File: src/rtl/alu_mc.sv
// alu_mc: multi-cycle RV32I/M ALU with valid/ready handshakes on operands and result.
// Define ALU_MULDIV_EN to build the iterative radix-2 multiply/divide unit (opcodes 16-23).
module alu_mc #(
    parameter int WIDTH = 32,
    parameter int OPW   = 5
) (
    input  logic             clk,
    input  logic             rstn,
    input  logic             in_valid,
    output logic             in_ready,
    input  logic [WIDTH-1:0] A,
    input  logic [WIDTH-1:0] B,
    input  logic [OPW-1:0]   ALUOp,
    output logic             out_valid,
    input  logic             out_ready,
    output logic [WIDTH-1:0] C,
    output logic             Zero
);
    localparam int SHW  = $clog2(WIDTH);
    localparam int CNTW = $clog2(WIDTH + 1);

    localparam logic [OPW-1:0] OP_LUI    = OPW'(5'd0);
    localparam logic [OPW-1:0] OP_ADD    = OPW'(5'd1);
    localparam logic [OPW-1:0] OP_SUB    = OPW'(5'd2);
    localparam logic [OPW-1:0] OP_XOR    = OPW'(5'd3);
    localparam logic [OPW-1:0] OP_OR     = OPW'(5'd4);
    localparam logic [OPW-1:0] OP_AND    = OPW'(5'd5);
    localparam logic [OPW-1:0] OP_SLL    = OPW'(5'd6);
    localparam logic [OPW-1:0] OP_SRL    = OPW'(5'd7);
    localparam logic [OPW-1:0] OP_SRA    = OPW'(5'd8);
    localparam logic [OPW-1:0] OP_SLT    = OPW'(5'd9);
    localparam logic [OPW-1:0] OP_SLTU   = OPW'(5'd10);
`ifdef ALU_MULDIV_EN
    localparam logic [OPW-1:0] OP_MUL    = OPW'(5'd16);
    localparam logic [OPW-1:0] OP_MULH   = OPW'(5'd17);
    localparam logic [OPW-1:0] OP_MULHSU = OPW'(5'd18);
    localparam logic [OPW-1:0] OP_MULHU  = OPW'(5'd19);
    localparam logic [OPW-1:0] OP_DIV    = OPW'(5'd20);
    localparam logic [OPW-1:0] OP_DIVU   = OPW'(5'd21);
    localparam logic [OPW-1:0] OP_REM    = OPW'(5'd22);
    localparam logic [OPW-1:0] OP_REMU   = OPW'(5'd23);

    typedef enum logic [1:0] {ST_IDLE = 2'd0, ST_BUSY = 2'd1, ST_DONE = 2'd2} state_t;
`else
    typedef enum logic [1:0] {ST_IDLE = 2'd0, ST_DONE = 2'd2} state_t;
`endif

    function automatic logic [WIDTH-1:0] simple_result(input logic [OPW-1:0] op,
                                                       input logic [WIDTH-1:0] a,
                                                       input logic [WIDTH-1:0] b);
        logic [SHW-1:0]   shamt;
        logic [WIDTH-1:0] res;
        shamt = b[SHW-1:0];
        case (op)
            OP_LUI:  res = b;
            OP_ADD:  res = a + b;
            OP_SUB:  res = a - b;
            OP_XOR:  res = a ^ b;
            OP_OR:   res = a | b;
            OP_AND:  res = a & b;
            OP_SLL:  res = a << shamt;
            OP_SRL:  res = a >> shamt;
            OP_SRA:  res = $signed(a) >>> shamt;
            OP_SLT:  res = {{(WIDTH-1){1'b0}}, ($signed(a) < $signed(b))};
            OP_SLTU: res = {{(WIDTH-1){1'b0}}, (a < b)};
            default: res = a;
        endcase
        return res;
    endfunction

    state_t           state_r;
    state_t           state_nx_s;
    state_t           accept_st_s;
    logic             in_ready_s;
    logic             accept_s;
    logic             load_simple_s;
    logic [WIDTH-1:0] simple_s;
    logic [WIDTH-1:0] c_r;
    logic             zero_r;

`ifdef ALU_MULDIV_EN
    logic               is_md_s;
    logic               is_div_s;
    logic               a_signed_s;
    logic               b_signed_s;
    logic               a_neg_s;
    logic               b_neg_s;
    logic [WIDTH-1:0]   mag_a_s;
    logic [WIDTH-1:0]   mag_b_s;
    logic               md_finish_s;
    logic [WIDTH-1:0]   md_result_s;
    logic [WIDTH:0]     mul_sum_s;
    logic [WIDTH:0]     div_shift_s;
    logic [WIDTH:0]     div_diff_s;
    logic [2*WIDTH-1:0] prod_s;
    logic [2*WIDTH-1:0] prod_fix_s;
    logic [WIDTH-1:0]   quo_fix_s;
    logic [WIDTH-1:0]   rem_fix_s;
    logic               is_div_r;

    logic [OPW-1:0]     op_r;
    logic [WIDTH-1:0]   a_r;
    logic [CNTW-1:0]    cnt_r;
    logic               neg_r;
    logic               rneg_r;
    logic               bzero_r;
    // Mul: acc_hi_r/acc_lo_r form the running product, addend_r is the multiplicand.
    // Div: acc_hi_r is the partial remainder, acc_lo_r the dividend/quotient, addend_r the divisor.
    logic [WIDTH-1:0]   acc_hi_r;
    logic [WIDTH-1:0]   acc_lo_r;
    logic [WIDTH-1:0]   addend_r;

    assign is_md_s       = (ALUOp >= OP_MUL) && (ALUOp <= OP_REMU);
    assign is_div_s      = (ALUOp >= OP_DIV);
    assign a_signed_s    = (ALUOp == OP_MULH) || (ALUOp == OP_MULHSU) ||
                           (ALUOp == OP_DIV)  || (ALUOp == OP_REM);
    assign b_signed_s    = (ALUOp == OP_MULH) || (ALUOp == OP_DIV) || (ALUOp == OP_REM);
    assign a_neg_s       = a_signed_s && A[WIDTH-1];
    assign b_neg_s       = b_signed_s && B[WIDTH-1];
    assign mag_a_s       = a_neg_s ? -A : A;
    assign mag_b_s       = b_neg_s ? -B : B;
    assign accept_st_s   = is_md_s ? ST_BUSY : ST_DONE;
    assign load_simple_s = accept_s && !is_md_s;
    assign md_finish_s   = (state_r == ST_BUSY) && (cnt_r == {CNTW{1'b0}});
    assign is_div_r      = (op_r >= OP_DIV);

    assign mul_sum_s   = {1'b0, acc_hi_r} +
                         (acc_lo_r[0] ? {1'b0, addend_r} : {(WIDTH+1){1'b0}});
    assign div_shift_s = {acc_hi_r, acc_lo_r[WIDTH-1]};
    assign div_diff_s  = div_shift_s - {1'b0, addend_r};

    // Sign fix-up and divide-by-zero handling once the magnitude iteration is complete.
    always_comb begin
        prod_s     = {acc_hi_r, acc_lo_r};
        prod_fix_s = neg_r ? -prod_s : prod_s;
        quo_fix_s  = neg_r ? -acc_lo_r : acc_lo_r;
        rem_fix_s  = rneg_r ? -acc_hi_r : acc_hi_r;
        case (op_r)
            OP_MUL:    md_result_s = prod_fix_s[WIDTH-1:0];
            OP_MULH:   md_result_s = prod_fix_s[2*WIDTH-1:WIDTH];
            OP_MULHSU: md_result_s = prod_fix_s[2*WIDTH-1:WIDTH];
            OP_MULHU:  md_result_s = prod_fix_s[2*WIDTH-1:WIDTH];
            OP_DIV:    md_result_s = bzero_r ? {WIDTH{1'b1}} : quo_fix_s;
            OP_DIVU:   md_result_s = bzero_r ? {WIDTH{1'b1}} : acc_lo_r;
            OP_REM:    md_result_s = bzero_r ? a_r : rem_fix_s;
            OP_REMU:   md_result_s = bzero_r ? a_r : acc_hi_r;
            default:   md_result_s = a_r;
        endcase
    end

    // Iterative mul/div datapath: load magnitudes at accept, then one bit per BUSY cycle.
    always_ff @(posedge clk or negedge rstn) begin
        if (!rstn) begin
            op_r     <= {OPW{1'b0}};
            a_r      <= {WIDTH{1'b0}};
            cnt_r    <= {CNTW{1'b0}};
            neg_r    <= 1'b0;
            rneg_r   <= 1'b0;
            bzero_r  <= 1'b0;
            acc_hi_r <= {WIDTH{1'b0}};
            acc_lo_r <= {WIDTH{1'b0}};
            addend_r <= {WIDTH{1'b0}};
        end else if (accept_s && is_md_s) begin
            op_r     <= ALUOp;
            a_r      <= A;
            cnt_r    <= CNTW'(WIDTH);
            neg_r    <= a_neg_s ^ b_neg_s;
            rneg_r   <= a_neg_s;
            bzero_r  <= (B == {WIDTH{1'b0}});
            acc_hi_r <= {WIDTH{1'b0}};
            if (is_div_s) begin
                addend_r <= mag_b_s;
                acc_lo_r <= mag_a_s;
            end else begin
                addend_r <= mag_a_s;
                acc_lo_r <= mag_b_s;
            end
        end else if ((state_r == ST_BUSY) && (cnt_r != {CNTW{1'b0}})) begin
            cnt_r <= cnt_r - {{(CNTW-1){1'b0}}, 1'b1};
            if (!is_div_r) begin
                acc_hi_r <= mul_sum_s[WIDTH:1];
                acc_lo_r <= {mul_sum_s[0], acc_lo_r[WIDTH-1:1]};
            end else if (!div_diff_s[WIDTH]) begin
                acc_hi_r <= div_diff_s[WIDTH-1:0];
                acc_lo_r <= {acc_lo_r[WIDTH-2:0], 1'b1};
            end else begin
                acc_hi_r <= div_shift_s[WIDTH-1:0];
                acc_lo_r <= {acc_lo_r[WIDTH-2:0], 1'b0};
            end
        end
    end
`else
    assign accept_st_s   = ST_DONE;
    assign load_simple_s = accept_s;
`endif

    assign simple_s = simple_result(ALUOp, A, B);

    // Control state register.
    always_ff @(posedge clk or negedge rstn) begin
        if (!rstn) begin
            state_r <= ST_IDLE;
        end else begin
            state_r <= state_nx_s;
        end
    end

    // Next-state and acceptance logic; a consumed result may be replaced on the same edge.
    always_comb begin
        state_nx_s = state_r;
        in_ready_s = 1'b0;
        case (state_r)
            ST_IDLE: begin
                in_ready_s = 1'b1;
                if (in_valid) begin
                    state_nx_s = accept_st_s;
                end else begin
                    state_nx_s = ST_IDLE;
                end
            end
`ifdef ALU_MULDIV_EN
            ST_BUSY: begin
                if (cnt_r == {CNTW{1'b0}}) begin
                    state_nx_s = ST_DONE;
                end else begin
                    state_nx_s = ST_BUSY;
                end
            end
`endif
            ST_DONE: begin
                in_ready_s = out_ready;
                if (out_ready && in_valid) begin
                    state_nx_s = accept_st_s;
                end else if (out_ready) begin
                    state_nx_s = ST_IDLE;
                end else begin
                    state_nx_s = ST_DONE;
                end
            end
            default: begin
                state_nx_s = ST_IDLE;
            end
        endcase
    end

    assign accept_s = in_valid && in_ready_s;

    // Result and Zero flag: simple ops load at accept, mul/div when the iteration ends.
    always_ff @(posedge clk or negedge rstn) begin
        if (!rstn) begin
            c_r    <= {WIDTH{1'b0}};
            zero_r <= 1'b0;
        end else if (load_simple_s) begin
            c_r    <= simple_s;
            zero_r <= (simple_s == {WIDTH{1'b0}});
`ifdef ALU_MULDIV_EN
        end else if (md_finish_s) begin
            c_r    <= md_result_s;
            zero_r <= (md_result_s == {WIDTH{1'b0}});
`endif
        end
    end

    assign in_ready  = in_ready_s;
    assign out_valid = (state_r == ST_DONE);
    assign C         = c_r;
    assign Zero      = zero_r;

endmodule

File: config.mk
export PLATFORM = asap7
export DESIGN_NAME = alu_mc
export DESIGN_NICKNAME = d
export VERILOG_FILES = /design/src/rtl/alu_mc.sv
export SDC_FILE = /design/constraint.sdc
export NUM_CORES = 1
export LEC_CHECK = 0
export BUFFER_PORTS_ARGS = -buffer_cell BUFx3_ASAP7_75t_R
export CAP_MARGIN = 20
export CORE_UTILIZATION = 38
export CORNER = TC
export DETAILED_ROUTE_END_ITERATION = 6
export GPL_TIMING_DRIVEN = 0
export SLEW_MARGIN = 20
export SYNTH_ARGS = -nofsm -noshare
export SYNTH_HDL_FRONTEND = slang
export SYNTH_SLANG_ARGS = --single-unit
File: constraint.sdc
# times in ps, capacitances in fF
create_clock -name clk -period 945 [get_ports clk]
set_input_delay 236.25 -clock clk [delete_from_list [all_inputs] [get_ports clk]]
set_output_delay 236.25 -clock clk [all_outputs]
set_load 0.5 [all_outputs]
Yosys cells after proc, flatten, opt, wreduce, memory -nomap -nowiden
Index checks and enable logic that the tools add are counted.

Reductions and logical operators: 5. Shift-type cells: 3. Magnitude comparators: 2. Add/sub/neg operators: 2. Multiplexer cells: 6. Equality and inequality tests: 11. Bitwise operators: 3.

Operators with widths (number): 32-bit one-hot mux with 11 select lines (1); 32-bit less-than comparator (2); 32-bit adder (1); 32-bit bitwise AND (1); 32-bit logical NOT (1); 32-bit OR (1); 32-bit by 5-bit left shift with 32-bit output (1); 32-bit by 5-bit >> shifter with 32-bit output (1); 32-bit by 5-bit >>> shifter with 32-bit output (1); 32-bit subtractor (1); 32-bit bitwise XOR (1); 5-bit by 3-bit == test with 1-bit output, second input constant (4); 5-bit by 4-bit == test with 1-bit output, second input constant (3); 5-bit by 2-bit == test with 1-bit output, second input constant (2); 2-bit 2-to-1 mux (3); 5-bit by 1-bit == test with 1-bit output, second input constant (1); 5-bit logical NOT (1); 2-bit one-hot mux with 2 select lines (1); 2-bit == test, second input constant (1); 1-bit logical AND (2); 2-bit logical NOT (1); 1-bit one-hot mux with 2 select lines (1).

Register bits: 35. Bits of input ports: 73. Logic and storage cells: 35.

Longest topological paths before layout
Gate-level depths: netlist of the first run.

Depth after elaboration: 3. Gate-level depth with buffers: 17. Depth with buffers taken out: 14.

Least setup slack after synthesis of the first run
No wires, ideal clock.

Path kind: input-to-reg. Start: in B[0]. End: reg zero_r, in the netlist Zero. Stages: 17. Setup time: 21.1 ps. Arrival: 744.7 ps. Path slack: 179.2 ps. Buffers on the path: 5. Path through: BUFx6f BUFx3 BUFx3 BUFx2 BUFx2 AND2x2 FAx1 MAJx2 OA211x2 OR2x2 XNOR2x2 OA222x2 OA211x2 AND5x1 AND5x1 AND4x1 AO32x2.

Cells in the longest elaborated chain, start to end: 3.

RTL lines: from (decl) (line 12) `input logic [WIDTH-1:0] B,`; 32-bit subtractor (tied with other cells) (line 57) `OP_SUB: res = a - b;`; 32-bit one-hot mux with 11 select lines (*) (line 54) `case (op)`; 32-bit logical NOT (*) (line 255) `zero_r <= (simple_s == {WIDTH{1'b0}});`; to (signal assigned) (line 255); to (decl) (line 79) `logic zero_r;`.

Mark *: on every way between the ends. The rest lies on a longest branch, timed or not. A chain may end at the register's enable or synchronous reset.

Worst setup path after layout of the first run
Same ends and word-level chain as after synthesis.

==> flow_metrics.env, run 1 <==
export IMPL_outcome="complete, no violations"
export IMPL_route_detailed_wl_per_inst_um=4.00
export IMPL_share_of_total_power_in_sequential_cells=0.130
export IMPL_floorplan_die_height_um=25.1
export IMPL_pwr_share_clk=0.093
export IMPL_grt_pass1_vias=17700
export IMPL_power_report_internal_total_mw=0.197
export IMPL_pre_cts_slack_ps=105
export IMPL_finalSetupTns_ps=0
export IMPL_drive_gt1_frac=0.447
export IMPL_synth_xor_area_share=0.0731
export IMPL_syn_instance_count=1858
export IMPL_synth_lib_cells_used_distinct=48
export IMPL_tightest_slew_ps=126
export IMPL_path_max_fanout=10
export IMPL_synth_comb_area_leader="compound AO/OA/AOI/OAI gates"
export IMPL_routed_wl_um=8570
export IMPL_antenna_cells_inserted=0
export IMPL_total_leakage_power_nw=167
export IMPL_synth_ff_type="DFFASRHQNx1_ASAP7_75t_R"
export IMPL_totalPowerFinal_mw=0.374
export IMPL_layout_cell_area_non_filler_um2=216
export IMPL_grt_overflow_total=0
export IMPL_clk_insertion_delay_late_ps=46
export IMPL_finalWorstSetupSlack_ps=149
export IMPL_setup_violations_final=0
export IMPL_comb_power_share=0.777
export IMPL_cts_made_buffers=5
export IMPL_skew_ps=1.63
export IMPL_grt_max_degree=35
export IMPL_timing_critical_path_to_type="flop"
export IMPL_switching_share=0.473
export IMPL_core_rowCount=85
export IMPL_synth_largest_area_cell="OA211x2_ASAP7_75t_R"
export IMPL_floorplan_initialDensity=0.383
export IMPL_synth_fa_ha_area_frac=0.0331
export IMPL_crit_path_cell_trace="BUFx6f > BUFx3 > BUFx3 > BUFx2 > BUFx2 > AND2x2 > FAx1 > MAJx2 > OA211x2 > OR2x2 > XNOR2x2 > OA222x2 > OA211x2 > AND5x1 > AND5x1 > AND4x1 > AO32x2"
export IMPL_synth_seq_cells=34
export IMPL_critical_path_class="input pin to flop"
export IMPL_postCtsSetupBuffers=0
export IMPL_synth_area_um2=202
export IMPL_clk_tree_root_cell="BUFx8_ASAP7_75t_R"
export IMPL_worstPathRequired_ps=973
export IMPL_core_area_um2=528
export IMPL_share_of_synthesized_registers_carrying_an_async_set_or_reset=1.00
export IMPL_slowest_delay_ps=45
export IMPL_post_cts_hold_buffer_count=0
export IMPL_power_density_cell_area_nw_per_um2=1730
export IMPL_routabilityCongestion=0.759
export IMPL_proportion_of_netlist_area_held_by_the_largest_area_contributor=0.0761
export IMPL_ctsResizeCount=0
export IMPL_finalHoldViolations=0
export IMPL_min_period_ps=796
export IMPL_slew_headroom=0.605
export IMPL_max_cap_viols=0
export IMPL_final_core_util=0.410
export IMPL_grt_first_pass_wirelength_um=11700
export IMPL_vdd_ir_drop_worst_uv=595
export IMPL_start_kind="input pin"
export IMPL_first_pass_iters=4
export IMPL_arrival_ps=824
export IMPL_achievable_frequency_mhz=1260
export IMPL_timing_critical_path_slowest_stage_cell="AND5x1_ASAP7_75t_R"
export IMPL_max_clock_path_buffers=2
export IMPL_vias=21500
export IMPL_p_sw_mw=0.177
export IMPL_cts_htree_levels=2
export IMPL_fin_nets=2048
export IMPL_drt_iter0_markers=520
export IMPL_slew_violations=0
export IMPL_design_die_area_um2=629
export IMPL_worst_min_path_class="flop to flop"
export IMPL_fillerInstances=2844
export IMPL_final_period_utilization=0.843
export IMPL_port_buffers=75
export IMPL_synth_cell_count_leaders="AO21x1_ASAP7_75t_R, BUFx2_ASAP7_75t_R, NAND2x1_ASAP7_75t_R"
export IMPL_cts_sinks=34
export IMPL_synth_simple_gate_area_share=0.299
export IMPL_clk_pin_slew_worst_paths_ps=13
export IMPL_avg_inst_size_synth_um2=0.109
export IMPL_synth_most_common_cell="AO21x1_ASAP7_75t_R"
export IMPL_synth_compound_area_frac=0.441
export IMPL_yosysSeqAreaShare=0.0637
export IMPL_detailed_place_area_um2=215
export IMPL_viasPerCell=10.0
export IMPL_die_x_um=25.1
export IMPL_clock_tree_from_tritoncts="built"
export IMPL_yosysWarningCount=1
export IMPL_num_io_pins=108
export IMPL_drc_errors=0
export IMPL_grtUsageTotal=0.158
export IMPL_ant_nets=0
export IMPL_synth_top_cells_by_area="OA211x2_ASAP7_75t_R, AO21x1_ASAP7_75t_R, OA21x2_ASAP7_75t_R"
export IMPL_setup_repair_after_global_routing_missed_its_margin="false"
export IMPL_areaGrowthSynthToFinish_pct=6.92
export IMPL_place_hpwl_um=7100
==> routing by layer <==
| metal | GRT usage | wire [um] |
|---|---|---|
| M5 | 0.0469 | 437 |
| M7 | 0 | 0 |
| M3 | 0.315 | 3950 |
| M2 | 0.346 | 2670 |
| M4 | 0.0612 | 1500 |
| M6 | 0 | 13 |
==> cell usage in the layout, fill, tap and decap left out, drive strengths merged, types with 12 or more instances in the layout <==
| cell type | n |
|---|---|
| OR3 | 97 |
| AO22 | 19 |
| BUF | 248 |
| MAJ | 48 |
| XOR2 | 31 |
| AOI211 | 41 |
| AOI21 | 49 |
| XNOR2 | 61 |
| NOR2 | 59 |
| DFFASRHQN | 34 |
| AOI221 | 12 |
| NAND2 | 139 |
| OAI21 | 38 |
| AO21 | 165 |
| INV | 120 |
| AO31 | 13 |
| OAI22 | 15 |
| TIEHI | 34 |
| AO221 | 43 |
| OR4 | 32 |
| AND2 | 134 |
| AND4 | 38 |
| AOI22 | 16 |
| AO32 | 25 |
| OA211 | 132 |
| OR2 | 49 |
| OA21 | 131 |
| AND3 | 75 |
==> worst paths after layout <==
kind	depth (start not counted)	startpoint	slack, ps	to
min in group asynchronous	1	rstn	197	C[25]
worst max register to register	12	state_r[1]	484	Zero
worst min-delay path	1	C[20]	57	C[20]
worst max-delay path	17	B[0]	149	Zero
worst min register to register	1	C[20]	57	C[20]
max in group asynchronous	1	rstn	716	C[4]
==> final cells by class <==
| cell class | instances | area, um2 | share of cell area |
|---|---|---|---|
| Multi-Input combinational cell | 1536 | 171 | 0.791 |
| Inverter | 120 | 5.25 | 0.0243 |
| Sequential cell | 34 | 12.9 | 0.0596 |
| Tap cell | 170 | 4.96 | 0.0229 |
| Buffer | 167 | 13.0 | 0.0599 |
| Clock buffer | 6 | 1.05 | 0.00485 |
| Timing Repair Buffer | 75 | 6.56 | 0.0303 |
| Tie cell | 34 | 1.49 | 0.00687 |
==> power by group through the flow <==
stage	Sequential, mW	Clock, mW	Combinational (mW)
after floorplan	0.0491	0	0.223
after global placement	0.0494	0	0.282
after detailed placement	0.0494	0	0.284
after CTS	0.0487	0.0352	0.284
after global routing	0.0489	0.0363	0.297
final	0.0486	0.0348	0.291
==> state kept, by name, summed over array words and instances, names as in the netlist <==
| signal | count |
|---|---|
| Zero | 1 |
| C | 32 |
| state_r | 1 |
==> per-stage QoR <==
step                      instances  hold WS [ps]
after floorplan                1891          54.8
after global placement         2136          56.9
after detailed placement       2136          57.7
after CTS                      2142          57.5
after global routing           2142          58.4
final                          2142          57.2
==> worst max-delay path: cells and delay by family <==
kind	cells	cell delay, ps
buffers and inverters	5	181
and+or+nand+nor	5	172
AOI/OAI and AO/OA	4	128
adders and majority gates	2	70
xor gates and xnor gates	1	29
==> kinds of logic after synthesis <==
group	Yosys count
AO/OA/AOI/OAI	734
XOR/XNOR	92
buffers and inverters	287
flip-flops	34
AND/OR/NAND/NOR	660
other	1
adder cells (fa/ha/maj)	50
(Power assumes the default switching activity.)
==> run 2: changes to the inputs <==
==> constraint.sdc (replaced) <==
# times in ps, capacitances in fF
create_clock -name clk -period 720 [get_ports clk]
set_input_delay 180 -clock clk [delete_from_list [all_inputs] [get_ports clk]]
set_output_delay 180 -clock clk [all_outputs]
set_load 0.5 [all_outputs]
==> run 2 against run 1 <==
Effect of this change: design area hardly changed; largest cell class unchanged; worst hold slack better by 0.33 ps; clock skew is 0.12 ps higher; critical path type unchanged.
==> flow_metrics.env, run 2 (synthesis gave the netlist of run 1 again) <==
export IMPL_drc_errors=0
export IMPL_route_detailed_wl_per_inst_um=4.01
export IMPL_port_buffers=75
export IMPL_worstPathRequired_ps=748
export IMPL_final_core_util=0.410
export IMPL_hp_start="C[20]"
export IMPL_ff_to_ff_path_depth=12
export IMPL_layout_commonest_cell="AO21x1_ASAP7_75t_R"
export IMPL_max_clock_path_buffers=2
export IMPL_routabilityCongestion=0.759
export IMPL_clk_tree_root_cell="BUFx8_ASAP7_75t_R"
export IMPL_critical_path_class="input pin to flop"
export IMPL_fin_nets=2047
export IMPL_regToRegSetupSlack_ps=257
export IMPL_power_density_cell_area_nw_per_um2=2270
export IMPL_num_io_pins=108
export IMPL_worst_hold_path_num_cells=1
export IMPL_finalHoldViolations=0
export IMPL_pwr_share_clk=0.093
export IMPL_max_ffs_per_register=32
export IMPL_areaGrowthSynthToFinish_pct=6.89
export IMPL_timing_critical_path_to_type="flop"
export IMPL_power_report_internal_total_mw=0.259
export IMPL_viasPerCell=10.0
export IMPL_slew_headroom=0.600
export IMPL_tightest_slew_ps=128
export IMPL_whs_ps=57.6
export IMPL_min_period_ps=716
export IMPL_arrival_ps=744
export IMPL_postCtsSetupBuffers=0
export IMPL_total_leakage_power_nw=167
export IMPL_worstReg2RegEnd="Zero"
export IMPL_core_area_um2=528
export IMPL_start_kind="input pin"
export IMPL_pre_cts_slack_ps=-63.8
export IMPL_setup_repair_after_global_routing_missed_its_margin="false"
export IMPL_ant_nets=0
export IMPL_max_cap_viols=0
export IMPL_finalWorstSetupSlack_ps=4.41
export IMPL_setup_violations_final=0
export IMPL_place_hpwl_um=7100
export IMPL_clk_pin_slew_worst_paths_ps=13
export IMPL_switching_share=0.473
export IMPL_drt_iter0_markers=596
export IMPL_fillerInstances=2846
export IMPL_worst_min_path_class="flop to flop"
export IMPL_cts_made_buffers=5
export IMPL_outcome="complete, no violations"
export IMPL_grt_overflow_total=0
export IMPL_grt_pass1_vias=17700
export IMPL_comb_power_share=0.777
export IMPL_core_rowCount=85
export IMPL_design_die_area_um2=629
export IMPL_path_max_fanout=19
export IMPL_vdd_ir_drop_worst_uv=782
export IMPL_most_used_cells_in_the_layout_excluding_fill_and_tap_cells="AO21x1_ASAP7_75t_R, BUFx2_ASAP7_75t_R, NAND2x1_ASAP7_75t_R, AND2x2_ASAP7_75t_R, OA211x2_ASAP7_75t_R"
export IMPL_achievable_frequency_mhz=1400
export IMPL_p_sw_mw=0.232
export IMPL_floorplan_initialDensity=0.383
export IMPL_antenna_cells_inserted=0
export IMPL_regToRegStartpoint="state_r[1]"
export IMPL_detailed_place_area_um2=215
export IMPL_routed_wl_um=8580
export IMPL_first_pass_iters=4
export IMPL_min_to="C[20]"
export IMPL_layout_cell_area_non_filler_um2=216
export IMPL_post_cts_hold_buffer_count=0
export IMPL_grtUsageTotal=0.158
export IMPL_vias=21500
export IMPL_cts_htree_levels=2
export IMPL_skew_ps=1.75
export IMPL_floorplan_die_height_um=25.1
export IMPL_clock_tree_from_tritoncts="built"
export IMPL_grt_first_pass_wirelength_um=11700
export IMPL_grt_max_degree=35
export IMPL_ctsResizeCount=0
export IMPL_final_period_utilization=0.994
export IMPL_share_of_total_power_in_sequential_cells=0.130
export IMPL_drive_gt1_frac=0.446
export IMPL_clk_insertion_delay_late_ps=46
export IMPL_cts_sinks=34
export IMPL_die_x_um=25.1
export IMPL_slew_violations=0
[run 2: critical path: stages]
cell	delay, ps
BUFx6f_ASAP7_75t_R	19
BUFx3_ASAP7_75t_R	38
BUFx3_ASAP7_75t_R	40
BUFx2_ASAP7_75t_R	56
AND2x2_ASAP7_75t_R	33
FAx1_ASAP7_75t_R	30
MAJx2_ASAP7_75t_R	40
OA211x2_ASAP7_75t_R	34
OR2x2_ASAP7_75t_R	25
XNOR2x2_ASAP7_75t_R	29
OA222x2_ASAP7_75t_R	32
OA211x2_ASAP7_75t_R	35
AND5x1_ASAP7_75t_R	43
AND5x1_ASAP7_75t_R	45
AND4x1_ASAP7_75t_R	30
AO32x2_ASAP7_75t_R	27
[run 2: routing by layer]
layer / vias up / wire length [um] / track usage
M7: - / 0 / 0
M6: 0 / 31 / 0
M5: 23 / 425 / 0.0451
M4: 383 / 1520 / 0.0607
M3: 2481 / 3960 / 0.315
M2: 11500 / 2640 / 0.346
M1: 7101 / - / -
[run 2: power groups by stage]
stage	registers [mW]	clock network, mW	logic, mW
2_1_floorplan	0.0644	0	0.293
3_3_place_gp	0.0648	0	0.371
3_5_place_dp	0.0649	0	0.372
4_1_cts	0.0639	0.0462	0.373
5_1_grt	0.0642	0.0477	0.389
6_report	0.0638	0.0457	0.382
[run 2: final cells by class]
class	instances	area, um2	area share
multi-input combinational	1536	171	0.792
timing repair buffer	75	6.56	0.0303
inverter	120	5.25	0.0243
buffer	166	12.9	0.0596
clock buffer	6	1.05	0.00485
tie	34	1.49	0.00688
sequential	34	12.9	0.0596
tap	170	4.96	0.0229
[run 2: through the flow]
step                      instances  power, mW  setup TNS (ps)
after global routing           2141      0.501               0
after detailed placement       2136      0.437           -88.0
after floorplan                1891      0.358               0
final                          2141      0.491               0
after CTS                      2141      0.483               0
after global placement         2136      0.435           -90.9
[run 2: how the worst max path moves through the flow]
stage,startpoint,endpoint,slack [ps],cells after the start
after floorplan,B[0],Zero,10,17
after global routing,B[0],Zero,0.9,16
after CTS,B[0],Zero,14,16
final,B[0],Zero,4,16
after detailed placement,B[0],Zero,-64,17
after global placement,B[0],Zero,-64,17
==> run 3: changes to the inputs <==
--- a/config.mk
+++ b/config.mk
@@ -6,11 +6,11 @@
 export NUM_CORES = 1
 export LEC_CHECK = 0
 export BUFFER_PORTS_ARGS = -buffer_cell BUFx3_ASAP7_75t_R
-export CAP_MARGIN = 20
 export CORE_UTILIZATION = 38
 export CORNER = TC
 export DETAILED_ROUTE_END_ITERATION = 6
 export GPL_TIMING_DRIVEN = 0
+export REMOVE_ABC_BUFFERS = 1
 export SLEW_MARGIN = 20
 export SYNTH_ARGS = -nofsm -noshare
 export SYNTH_HDL_FRONTEND = slang
==> constraint.sdc (replaced) <==
# times in ps, capacitances in fF
create_clock -name clk -period 790 [get_ports clk]
set_input_delay 197.5 -clock clk [delete_from_list [all_inputs] [get_ports clk]]
set_output_delay 197.5 -clock clk [all_outputs]
set_load 0.5 [all_outputs]
==> run 3 against run 2 <==
Effect of this change: sequential share of layout area up 0.18 points; worst setup slack improved by 15 ps; register-to-register slack improved by 56 ps; flip-flop and latch count unchanged; clock power rose by 7.0%; worst hold slack got worse by 1.4 ps.
==> flow_metrics.env, run 3 (synthesis gave the netlist of run 1 again) <==
export IMPL_outcome="complete, no violations"
export IMPL_hp_start="C[20]"
export IMPL_max_clock_path_buffers=2
export IMPL_cts_made_buffers=5
export IMPL_switching_share=0.456
export IMPL_timing_critical_path_to_type="flop"
export IMPL_final_period_utilization=0.975
export IMPL_core_rowCount=85
export IMPL_areaGrowthSynthToFinish_pct=3.78
export IMPL_setup_repair_after_global_routing_missed_its_margin="false"
export IMPL_slowest_delay_ps=118
export IMPL_post_cts_hold_buffer_count=0
export IMPL_grt_overflow_total=0
export IMPL_finalWorstSetupSlack_ps=19.9
export IMPL_p_sw_mw=0.201
export IMPL_regToRegStartpoint="state_r[1]"
export IMPL_cts_htree_levels=2
export IMPL_crit_path_cell_trace="BUFx3 > NOR2x1 > AND2x2 > AO222x2 > AOI22x1 > OA211x2 > AND5x1 > OA31x2 > AND4x1 > AND5x1 > AND4x1 > AO32x2"
export IMPL_die_x_um=25.1
export IMPL_critical_path_class="input pin to flop"
export IMPL_share_of_total_power_in_sequential_cells=0.132
export IMPL_fin_nets=1925
export IMPL_max_cap_viols=0
export IMPL_dp_cells=2010
export IMPL_clock_tree_from_tritoncts="built"
export IMPL_slew_violations=0
export IMPL_finalHoldViolations=0
export IMPL_grt_first_pass_wirelength_um=10300
export IMPL_core_area_um2=528
export IMPL_pwr_share_clk=0.111
export IMPL_ff_to_ff_path_depth=11
export IMPL_total_leakage_power_nw=162
export IMPL_detailed_place_area_um2=208
export IMPL_most_used_cells_in_the_layout_excluding_fill_and_tap_cells="AO21x1_ASAP7_75t_R, NAND2x1_ASAP7_75t_R, AND2x2_ASAP7_75t_R, OA211x2_ASAP7_75t_R, OA21x2_ASAP7_75t_R"
export IMPL_start_kind="input pin"
export IMPL_place_hpwl_um=5810
export IMPL_setup_violations_final=0
export IMPL_drt_iter0_markers=536
export IMPL_postCtsSetupBuffers=0
export IMPL_num_io_pins=108
export IMPL_critical_path_top_delay_family="simple AND/OR/NAND/NOR gates"
export IMPL_clk_pin_slew_worst_paths_ps=13
export IMPL_timing_critical_path_slowest_stage_cell="NOR2x1_ASAP7_75t_R"
export IMPL_clk_insertion_delay_late_ps=48
export IMPL_skew_ps=2.77
export IMPL_fillerInstances=2719
export IMPL_final_core_util=0.398
export IMPL_first_pass_iters=4
export IMPL_floorplan_die_height_um=25.1
export IMPL_route_detailed_wl_per_inst_um=3.61
export IMPL_finalSetupTns_ps=0
export IMPL_clk_tree_root_cell="BUFx8_ASAP7_75t_R"
export IMPL_design_die_area_um2=629
export IMPL_achievable_frequency_mhz=1300
export IMPL_pre_cts_slack_ps=-65.8
export IMPL_worstReg2RegEnd="Zero"
export IMPL_worst_min_path_class="flop to flop"
export IMPL_path_max_fanout=72
export IMPL_min_period_ps=770
export IMPL_vias=20000
export IMPL_worstPathBufferInverterCount=1
export IMPL_floorplan_initialDensity=0.383
export IMPL_routabilityCongestion=0.669
export IMPL_min_to="C[20]"
export IMPL_vdd_ir_drop_worst_uv=685
export IMPL_ctsResizeCount=1
export IMPL_viasPerCell=9.89
export IMPL_grt_max_degree=79
export IMPL_slew_headroom=0.232
export IMPL_worstPathRequired_ps=817
export IMPL_port_buffers=107
export IMPL_cts_sinks=34
export IMPL_drive_gt1_frac=0.412
export IMPL_layout_cell_area_non_filler_um2=210
export IMPL_grt_pass1_vias=16700
export IMPL_layout_commonest_cell="AO21x1_ASAP7_75t_R"
export IMPL_regToRegSetupSlack_ps=313
export IMPL_totalPowerFinal_mw=0.440
export IMPL_comb_power_share=0.757
export IMPL_power_density_cell_area_nw_per_um2=2090
export IMPL_worst_hold_path_num_cells=1
export IMPL_antenna_cells_inserted=0
export IMPL_max_ffs_per_register=32
export IMPL_drc_errors=0
export IMPL_post_layout_nonfiller_instances=2021
export IMPL_power_report_internal_total_mw=0.239
export IMPL_routed_wl_um=7300
export IMPL_tightest_slew_ps=246
export IMPL_whs_ps=56.2
export IMPL_ant_nets=0
export IMPL_grtUsageTotal=0.134
export IMPL_arrival_ps=797
==> run 3: changes by cell type in the layout (fill, tap and decap cells not counted), sizes merged <==
cell / delta
BUF: -120
==> run 3: final cells by class <==
cell class	count	area (um2)	area share
multi-input cells	1536	171	0.815
flip-flops and latches	34	12.9	0.0614
clock buffers	8	1.33	0.00632
repair buffers	119	12.8	0.0610
tie cells	34	1.49	0.00708
well taps	170	4.96	0.0236
inverters	120	5.31	0.0253
==> run 3: routing by layer <==
metal	vias up	part of all wire	wire, um	global-route usage
M1	6858	-	-	-
M3	2038	0.46	3350	0.266
M7	-	0.00082	6	0.00108
M2	10800	0.32	2370	0.305
M6	2	0.0022	16	0.000101
M4	266	0.17	1220	0.0460
M5	14	0.045	327	0.0342
==> run 3: power by group through the flow <==
stage	Sequential, mW	Clock (mW)	Combinational [mW]
floorplan	0.0587	0	0.235
global placement	0.0591	0	0.323
detailed placement	0.0592	0	0.326
CTS	0.0582	0.0498	0.327
global route	0.0586	0.0513	0.343
finish	0.0581	0.0489	0.333
==> run 3: worst max-delay path by stage <==
stage | start | end | slack, ps | cells after the start
2_1_floorplan | B[1] | Zero | 75 | 11
3_3_place_gp | B[1] | Zero | -194 | 12
3_5_place_dp | B[1] | Zero | -66 | 13
4_1_cts | B[2] | Zero | 9 | 14
5_1_grt | B[3] | Zero | 19 | 12
6_report | B[3] | Zero | 20 | 12
